<file path="src/rtl/can_reg_pkg.sv">
// Shared register map for the CAN controller register window.
// Holds the addresses, bit positions, write masks and reset values used by the window and the interrupt latch.
package can_reg_pkg;

    // Register addresses
    localparam logic [7:0] ADDR_MODE     = 8'h00;
    localparam logic [7:0] ADDR_CMD      = 8'h01;
    localparam logic [7:0] ADDR_STATUS   = 8'h02;
    localparam logic [7:0] ADDR_INT      = 8'h03;
    localparam logic [7:0] ADDR_INT_EN   = 8'h04;
    localparam logic [7:0] ADDR_WIN_BASE = 8'h10;
    localparam logic [7:0] ADDR_WIN_LAST = 8'h1C;

    // MODE bits
    localparam int MODE_RM_BIT  = 0;
    localparam int MODE_LOM_BIT = 1;
    localparam logic [7:0] MODE_WMASK = 8'h03;

    // COMMAND bits
    localparam int CMD_RRB_BIT = 2;  // release receive buffer
    localparam int CMD_CDO_BIT = 3;  // clear data overrun

    // INTERRUPT / INT_EN bits
    localparam int INT_RI_BIT  = 0;
    localparam int INT_EI_BIT  = 1;
    localparam int INT_DOI_BIT = 3;
    localparam logic [7:0] INT_MASK = 8'h0B;

    // Reset values and fixed read values
    localparam logic [7:0] MODE_RST     = 8'h01;
    localparam logic [7:0] INT_EN_RST   = 8'h00;
    localparam logic [7:0] INT_RST      = 8'h00;
    localparam logic [7:0] DOUT_RST     = 8'h00;
    localparam logic [7:0] CMD_READ_VAL = 8'hFF;
    localparam logic [7:0] WIN_RM_VAL   = 8'hFF;
    localparam logic [7:0] UNMAPPED_VAL = 8'h00;

    typedef enum logic [2:0] {
        SEL_MODE,
        SEL_CMD,
        SEL_STATUS,
        SEL_INT,
        SEL_INT_EN,
        SEL_WIN,
        SEL_NONE
    } reg_sel_e;

    // Classify a bus address into the register it selects
    function automatic reg_sel_e decode_addr(input logic [7:0] addr);
        reg_sel_e sel;
        sel = SEL_NONE;
        if (addr == ADDR_MODE) begin
            sel = SEL_MODE;
        end else if (addr == ADDR_CMD) begin
            sel = SEL_CMD;
        end else if (addr == ADDR_STATUS) begin
            sel = SEL_STATUS;
        end else if (addr == ADDR_INT) begin
            sel = SEL_INT;
        end else if (addr == ADDR_INT_EN) begin
            sel = SEL_INT_EN;
        end else if (addr >= ADDR_WIN_BASE && addr <= ADDR_WIN_LAST) begin
            sel = SEL_WIN;
        end
        return sel;
    endfunction

endpackage

</file>
<file path="src/rtl/can_irq_latch.sv">
// Interrupt flag latch: sticky flags set by gated event pulses, cleared on read
// or held clear while the controller is in reset mode. irq_o is registered.
module can_irq_latch
    import can_reg_pkg::*;
(
    input  logic       clk_i,
    input  logic       rst_i,
    input  logic       force_clr_i,  // hold all flags at zero, ignore set pulses
    input  logic       rd_clr_i,     // INTERRUPT register read this cycle
    input  logic [7:0] set_i,        // event pulses at their INTERRUPT bit positions
    input  logic [7:0] en_i,         // INT_EN register
    output logic [7:0] int_o,
    output logic       irq_o
);

    logic [7:0] int_q;
    logic [7:0] int_d;
    logic       irq_q;

    // A set pulse coincident with the clearing read wins, so the event is not lost
    for (genvar gi = 0; gi < 8; gi++) begin : g_bit
        assign int_d[gi] = INT_MASK[gi] & ~force_clr_i &
                           ((int_q[gi] & ~rd_clr_i) | (set_i[gi] & en_i[gi]));
    end

    // Flag register and registered interrupt request
    always_ff @(posedge clk_i or posedge rst_i) begin
        if (rst_i) begin
            int_q <= INT_RST;
            irq_q <= 1'b0;
        end else begin
            int_q <= int_d;
            irq_q <= |int_d;
        end
    end

    assign int_o = int_q;
    assign irq_o = irq_q;

endmodule

</file>
<file path="src/rtl/can_reg_window.sv">
// 8051-facing register window of the CAN controller: MODE, COMMAND, STATUS,
// INTERRUPT, INT_EN and a 13-byte receive-buffer window, with registered read data.
module can_reg_window
    import can_reg_pkg::*;
(
    input  logic       clk_i,
    input  logic       rst_i,
    input  logic       reg_re_i,
    input  logic       reg_we_i,
    input  logic [7:0] reg_addr_i,
    input  logic [7:0] reg_data_in_i,
    output logic [7:0] reg_data_out_o,
    output logic [3:0] rx_buf_addr_o,
    input  logic [7:0] rx_buf_data_i,
    input  logic       rx_valid_i,
    input  logic       overrun_i,
    input  logic       bus_off_i,
    input  logic       rx_irq_set_i,
    input  logic       err_irq_set_i,
    input  logic       ovr_irq_set_i,
    output logic       reset_mode_o,
    output logic       listen_only_o,
    output logic       release_buf_o,
    output logic       clr_overrun_o,
    output logic       irq_o
);

    reg_sel_e   sel;
    logic       wr_fire;
    logic       rd_fire;

    logic [7:0] mode_q,   mode_d;
    logic [7:0] int_en_q, int_en_d;
    logic [7:0] dout_q,   dout_d;
    logic       rel_q,    rel_d;
    logic       cdo_q,    cdo_d;

    logic [7:0] rd_val;
    logic [7:0] int_val;
    logic [7:0] irq_set;
    logic       irq_force_clr;

    assign sel     = decode_addr(reg_addr_i);
    // A simultaneous write takes priority and the read is dropped
    assign wr_fire = reg_we_i;
    assign rd_fire = reg_re_i & ~reg_we_i;

    // Window index follows the address so the buffer byte is ready at the read edge
    assign rx_buf_addr_o = (!rst_i && sel == SEL_WIN) ? reg_addr_i[3:0] : 4'h0;

    // Writable register next-state and command pulse generation
    always_comb begin
        mode_d   = mode_q;
        int_en_d = int_en_q;
        rel_d    = 1'b0;
        cdo_d    = 1'b0;
        if (wr_fire) begin
            case (sel)
                SEL_MODE:   mode_d   = reg_data_in_i & MODE_WMASK;
                SEL_INT_EN: int_en_d = reg_data_in_i & INT_MASK;
                SEL_CMD: begin
                    // Commands are only honoured in operating mode
                    rel_d = reg_data_in_i[CMD_RRB_BIT] & ~mode_q[MODE_RM_BIT];
                    cdo_d = reg_data_in_i[CMD_CDO_BIT] & ~mode_q[MODE_RM_BIT];
                end
                default: ;
            endcase
        end
    end

    // Read-data selection from the current register state and status levels
    always_comb begin
        rd_val = UNMAPPED_VAL;
        case (sel)
            SEL_MODE:   rd_val = mode_q;
            SEL_CMD:    rd_val = CMD_READ_VAL;
            SEL_STATUS: rd_val = {bus_off_i, 5'b0, overrun_i, rx_valid_i};
            SEL_INT:    rd_val = int_val;
            SEL_INT_EN: rd_val = int_en_q;
            SEL_WIN:    rd_val = mode_q[MODE_RM_BIT] ? WIN_RM_VAL : rx_buf_data_i;
            default:    rd_val = UNMAPPED_VAL;
        endcase
        dout_d = rd_fire ? rd_val : dout_q;
    end

    // Register state; async reset also aborts any pending command pulse
    always_ff @(posedge clk_i or posedge rst_i) begin
        if (rst_i) begin
            mode_q   <= MODE_RST;
            int_en_q <= INT_EN_RST;
            dout_q   <= DOUT_RST;
            rel_q    <= 1'b0;
            cdo_q    <= 1'b0;
        end else begin
            mode_q   <= mode_d;
            int_en_q <= int_en_d;
            dout_q   <= dout_d;
            rel_q    <= rel_d;
            cdo_q    <= cdo_d;
        end
    end

    // Event pulses placed at their INTERRUPT bit positions
    always_comb begin
        irq_set              = 8'h00;
        irq_set[INT_RI_BIT]  = rx_irq_set_i;
        irq_set[INT_EI_BIT]  = err_irq_set_i;
        irq_set[INT_DOI_BIT] = ovr_irq_set_i;
    end

    // Flags stay clear across any edge where reset mode is active before or after
    assign irq_force_clr = mode_q[MODE_RM_BIT] | mode_d[MODE_RM_BIT];

    can_irq_latch u_irq_latch (
        .clk_i       (clk_i),
        .rst_i       (rst_i),
        .force_clr_i (irq_force_clr),
        .rd_clr_i    (rd_fire && sel == SEL_INT),
        .set_i       (irq_set),
        .en_i        (int_en_q),
        .int_o       (int_val),
        .irq_o       (irq_o)
    );

    assign reg_data_out_o = dout_q;
    assign reset_mode_o   = mode_q[MODE_RM_BIT];
    assign listen_only_o  = mode_q[MODE_LOM_BIT];
    assign release_buf_o  = rel_q;
    assign clr_overrun_o  = cdo_q;

endmodule
</file>
<file path="config.mk">
export PLATFORM = ihp-sg13g2
export DESIGN_NAME = can_reg_window
export DESIGN_NICKNAME = d
export VERILOG_FILES = /design/src/rtl/can_reg_pkg.sv /design/src/rtl/can_irq_latch.sv /design/src/rtl/can_reg_window.sv
export SDC_FILE = /design/constraint.sdc
export NUM_CORES = 1
export LEC_CHECK = 0
export BUFFER_PORTS_ARGS = -buffer_cell sg13g2_buf_2
export CAP_MARGIN = 20
export CORE_UTILIZATION = 29
export CTS_BUF_LIST = sg13g2_buf_16
export CTS_CLUSTER_DIAMETER = 60
export DETAILED_ROUTE_END_ITERATION = 8
export SETUP_SLACK_MARGIN = 0.1
export SLEW_MARGIN = 40
export SYNTH_ARGS = -nofsm -noshare
export SYNTH_HDL_FRONTEND = slang
export SYNTH_SLANG_ARGS = --single-unit
export TNS_END_PERCENT = 100
</file>
<file path="constraint.sdc">
create_clock -name clk_i -period 1.8 [get_ports clk_i]
set_clock_uncertainty 0.05 [all_clocks]
set_input_delay 0.45 -clock clk_i [delete_from_list [all_inputs] [get_ports clk_i]]
set_output_delay 0.45 -clock clk_i [all_outputs]
set_load 0.1 [all_outputs]
</file>
# After elaboration in Yosys (flattened, before gate mapping)
# Index checks and enable logic that the tools add are counted.
# totals
register_bits,19
inputBits,34
wordCells,63
# op_classes
order_cmp,2
n_eq_ne,9
n_mux,15
bitwise,20
n_reduce_logical,9
# op_table
cell,n
one-hot mux 8 bit (6 select lines),1
"equality test 8 x 2 -> 1 bit, second input constant",2
bitwise AND 1 bit,12
two-way mux 3 bit,4
"equality test 8 x 1 -> 1 bit, second input constant",1
"equality test 8 x 3 -> 1 bit, second input constant",1
"greater-or-equal comparator 8 x 5 -> 1 bit, second input constant",1
"<= comparator 8 x 5 -> 1 bit, second input constant",1
zero test 8 bit,1
two-way mux 8 bit,1
"equality test 3 x 2 -> 1 bit, second input constant",2
"equality test 3 bit, second input constant",2
two-way mux 1 bit,6
two-way mux 2 bit,2
two-way mux 4 bit,1
inverter 1 bit,4
OR 1 bit,4
AND reduction 2 bit,2
"equality test 3 x 1 -> 1 bit, second input constant",1
logical AND 1 bit,3
zero test 3 bit,1
OR reduction 3 bit,1
zero test 1 bit,1

# Longest topological paths before layout
# logic_depth
ltp_word,15
mapped_depth,6
ltp_nobuf,5

# By module
# A second synthesis with hierarchy kept.
# unflattened
cells_unflattened,130
hier_area_um2,2019.0
# modules_own_cells
module,instances,cells_each,area_per_inst_um2
can_reg_window,1,109,1650.7
can_irq_latch,1,21,368.3

# Worst setup path before layout
# No wires, ideal clock.
# synth_timing
path_kind,in2out
from,input port reg_addr_i[0]
to,output port rx_buf_addr_o[0]
arrival_time_ps,1382
t_required_ps,1300
slack_ps,-82
cell_stages,6
path_buffers,1
cell_sequence,nor2_2 > nand3b_1 > and3_1 > buf_1 > and2_1 > and2_1
# synth_between
elab_chain_cells,11
elab_cells_between_ends,17
cone_classes,order compare (2); eq/ne (5); mux (7); reduce/logical (3)
# synth_lines
element,line_no,source
"start, declared",can_reg_window.sv:10,"input logic [7:0] reg_addr_i,"
greater-or-equal comparator 8 x 5 -> 1 bit or <= comparator 8 x 5 -> 1 bit (tied branches),can_reg_pkg.sv:62,end else if (addr >= ADDR_WIN_BASE && addr <= ADDR_WIN_LAST) begin
logical AND 1 bit,can_reg_pkg.sv:62,
two-way mux 2 bit,can_reg_pkg.sv:62,
two-way mux 2 bit,can_reg_pkg.sv:60,end else if (addr == ADDR_INT_EN) begin
two-way mux 3 bit,can_reg_pkg.sv:58,end else if (addr == ADDR_INT) begin
two-way mux 3 bit,can_reg_pkg.sv:56,end else if (addr == ADDR_STATUS) begin
two-way mux 3 bit,can_reg_pkg.sv:54,end else if (addr == ADDR_CMD) begin
two-way mux 3 bit,can_reg_pkg.sv:52,if (addr == ADDR_MODE) begin
equality test 3 bit,can_reg_window.sv:49,assign rx_buf_addr_o = (!rst_i && sel == SEL_WIN) ? reg_addr_i[3:0] : 4'h0;
logical AND 1 bit,can_reg_window.sv:49,
two-way mux 4 bit (*),can_reg_window.sv:49,
"end, declared",can_reg_window.sv:13,"output logic [3:0] rx_buf_addr_o,"
# Every way passes the cells marked *; elsewhere a longest branch is shown, timed or not.

# Worst setup path after layout
# layout_timing
from,input port reg_addr_i[1]
to,output port rx_buf_addr_o[1]
# Same word-level chain as after synthesis.

==> summary.md <==
| Metric | Value |
|---|---|
| Hold Path Sink | reg_data_out_o[3] |
| Die Y | roughly 120 um |
| All-Layer GR Usage | under 10% |
| Syn Std Cell Area | approximately 1900 um2 |
| Status | completed |
| P_leak | about 230 nW |
| CTS Sinks | 19 |
| Layer with the highest usage | Metal2 |
| MaxCap Viol Count | 0 |
| Worst hold path depth | 2 |
| PnR worst setup slack | 160 ps |
| Seq cells post-synth | 19 |
| Share of cells above drive strength 1 | between 30% and 40% |
| Max-slew headroom | roughly 88% |
| Root Buffer Master | buf_16 |
| Post-route ant nets | 0 |
| DP Worst Slack | approximately 150 ps |
| GPL Wtd Cong | around 0.52 |
| Placed Cells | 171 |
| Worst-Skew Late Latency | 130 ps |
| Ys flop type | dfrbpq_1 |
| Yosys cell types | 25 |
| Worst-margin pin slew | around 300 ps |
| Buffers on Ports | between 40 and 50 |
| Seq/Total Area, Yosys | between 50% and 60% |
| Combinational Power Share | between 10 and 15% |
| Max-fanout violation count | 0 |
| R2R Path Start | mode_q[0] |
| Total Wirelength | about 4500 um |
| Critical path cell sequence | buf_2 -> nor2_2 -> nand3b_1 -> and3_1 -> and2_1 -> and2_2 -> buf_16 |
| GR Util Metal2 | a little over an eighth |
| Max Slew Vio Count | 0 |
| TritonCTS Buffers | 5 |
| Synth area leaders | dfrbpq_1, o21ai_1, a22oi_1, a21oi_1, and2_1 |
| Pin count of the biggest net entering global routing | 9 |
| Area Growth Syn to Fin | 44.9% |
| Clock buffer depth | 2 |
| Via count | about 1100 |
| Period utilization | between 90% and 100% |
| Metal3 usage | just under 8% |
| Critical path arrival | ~1100 ps |
| Clock share of power | 40.7% |
| YS warnings | 1 |
| Setup Crit Path Kind | input port to output pin |
| Critical Path End Type | output pin |
| Max VDD drop | about 3100 uV |
| CP top delay family | simple AND/OR/NAND/NOR gates |
| Vias in the first global route | about 1100 |
| R2R depth | 6 |
| Die width | between 100 and 150 um |
| Net Sw Power | between 200 and 300 uW |
| Die ar. | between 10000 and 15000 um2 |
| Core Rows | 20 |
| H-Tree Depth | 2 |
| HP Start | reg_data_out_o[3] |
| Io pins | between 50 and 60 |
| Slowest stage delay, CP | between 100 and 150 ps |
| Net Sw Frac | between 20% and 30% |
| Critical path's slowest cell | and2_2 |
| P_int | 1.06 mW |
| Post-synthesis cell count | 119 |
| Initial core utilization | between 30 and 40% |
| Setup TNS | 0 ps |
| Fin nets | between 200 and 250 |
| Crit path launch type | input port |
| TritonCTS clock tree | done |
| First-pass GRT wire length | slightly above 7000 um |
| Minimum clock period | around 1600 ps |
| Syn_area_per_cell | 15.6 um2 |
| Share of the synthesized area in the top cell type | roughly half |
| Hold WC Path Type | register to register |
| Register share of total power | between 40% and 50% |
| R2r setup slk | between 900 and 1000 ps |
| CTS clk-pin slew, worst paths | roughly 20 ps |
| FF-to-FF End | reg_data_out_o[0] |
| Initial drt markers | just over 100 |
| CP max FO | 4 |
| Mapped Nets | around 150 |
| Synth area leader | dfrbpq_1 |
| Post-DP HPWL | 3740 um |
| Metal4 Resource Use GR | less than 1% |
| Count of final setup violators | 0 |
| WP buf/inv | 2 |
| N_diodes | 0 |
| RSZ-0062 raised after global routing | false |
| Final Non-Filler Cells | between 150 and 200 |
| Initial antenna violation count | 0 |
| Core area | between 6000 and 7000 um2 |
| Grt total ovfl | 0 |
| Final-report hold violation count | 0 |
| Drt drc | 0 |
| DRT Pass-1 Iters | 4 |
| Tap Cells | 0 |
| Via density per instance | a little under 6 |
| Wire per inst | about 25 um |
| CP Data Required Time | between 1000 and 1500 ps |
| Fillers | roughly 380 |
| Fmax | about 600 MHz |
| Pwr Density | a little under 500 nW/um2 |
[cell type report]
type	count	area, um2	share of cell area (%)
clock buffer	5	227	8.41
clock inverter	1	5.44	0.202
inverter	11	59.9	2.22
multi-input combinational	83	818	30.3
sequential	19	931	34.5
timing repair buffer	59	657	24.3
[flip-flops by register name (all words and copies together) (netlist names)]
| register | count |
|---|---|
| clr_overrun_o | 1 |
| int_en_q | 3 |
| mode_q | 2 |
| reg_data_out_o | 8 |
| release_buf_o | 1 |
| u_irq_latch.int_o | 3 |
| u_irq_latch.irq_o | 1 |
[what timing repair did]
action | CTS | global route
setup endpoints to repair | 0 | 4
resized for setup | 0 | 0
setup buffers | 0 | 1
hold buffers | 0 | 0
hold endpoints to repair | 0 | 0
[how the worst max path moves through the flow]
stage                  startpoint  cells after the start  slack, ps               end
finish              reg_addr_i[1]                      7        160  rx_buf_addr_o[1]
detailed placement  reg_addr_i[5]                      6        150  rx_buf_addr_o[1]
global placement    reg_addr_i[5]                      6        160  rx_buf_addr_o[2]
CTS                 reg_addr_i[5]                      6        150  rx_buf_addr_o[1]
floorplan           reg_addr_i[1]                      6        100  rx_buf_addr_o[1]
global route        reg_addr_i[1]                      7        100  rx_buf_addr_o[2]
[cell usage after synthesis (4+ instances only)]
library cell / count
nand3_1: 4
inv_1: 11
nand2_1: 5
and2_1: 9
dfrbpq_1: 19
a22oi_1: 11
a21oi_1: 9
nand2b_1: 6
nor2_1: 9
buf_1: 5
o21ai_1: 14
[logic make-up (layout without fill, tap and decap cells)]
group                  after synthesis  count (layout)  share of synthesized area (%)
flip-flops                          19              19                           50.0
AND/OR/NAND/NOR                     44              44                           21.4
buffers and inverters               17              76                           6.43
AO/OA/AOI/OAI                       36              36                           19.1
multiplexers                         3               3                           3.02
[per-stage QoR]
step | hold slack (ps) | util [%] | area [um2] | total power, mW
6_report | 238 | 44.8 | 2700 | 1.33
5_1_grt | 269 | 44.8 | 2700 | 1.37
4_1_cts | 240 | 44.7 | 2690 | 1.34
3_5_place_dp | 234 | 40.8 | 2460 | 0.794
3_3_place_gp | 223 | 40.8 | 2460 | 0.792
2_1_floorplan | 235 | - | 1890 | 0.735
[cell usage in the layout, fill, tap and decap left out, types with 4 or more instances in the layout]
cell type	n
buf_1	13
o21ai_1	14
a21oi_1	9
inv_1	12
and2_2	4
buf_16	9
nand2_1	5
buf_2	42
nand2b_1	6
and2_1	5
a22oi_1	11
nor2_1	9
dfrbpq_1	19
nand3_1	4
[worst register-to-register path, stage delays in order, from the launching register on]
cell and delay (ps):
dfrbpq_1 170, buf_1 160, nor2_1 60, a21oi_1 80, o21ai_1 70, o21ai_1 100
a22oi_1 70
[power groups by stage]
stage	logic, mW	clock network [mW]	registers, mW
after CTS	0.182	0.551	0.610
after detailed placement	0.181	0	0.613
after global placement	0.179	0	0.613
after floorplan	0.0498	0	0.685
after global routing	0.193	0.570	0.612
final	0.180	0.542	0.610
[metal layers]
metal	routed length [um]	share of wire, %
Metal3	2050	46
Metal4	172	3.8
Metal2	2270	50
Metal5	7	0.16
Power figures use the tool's default switching activity.
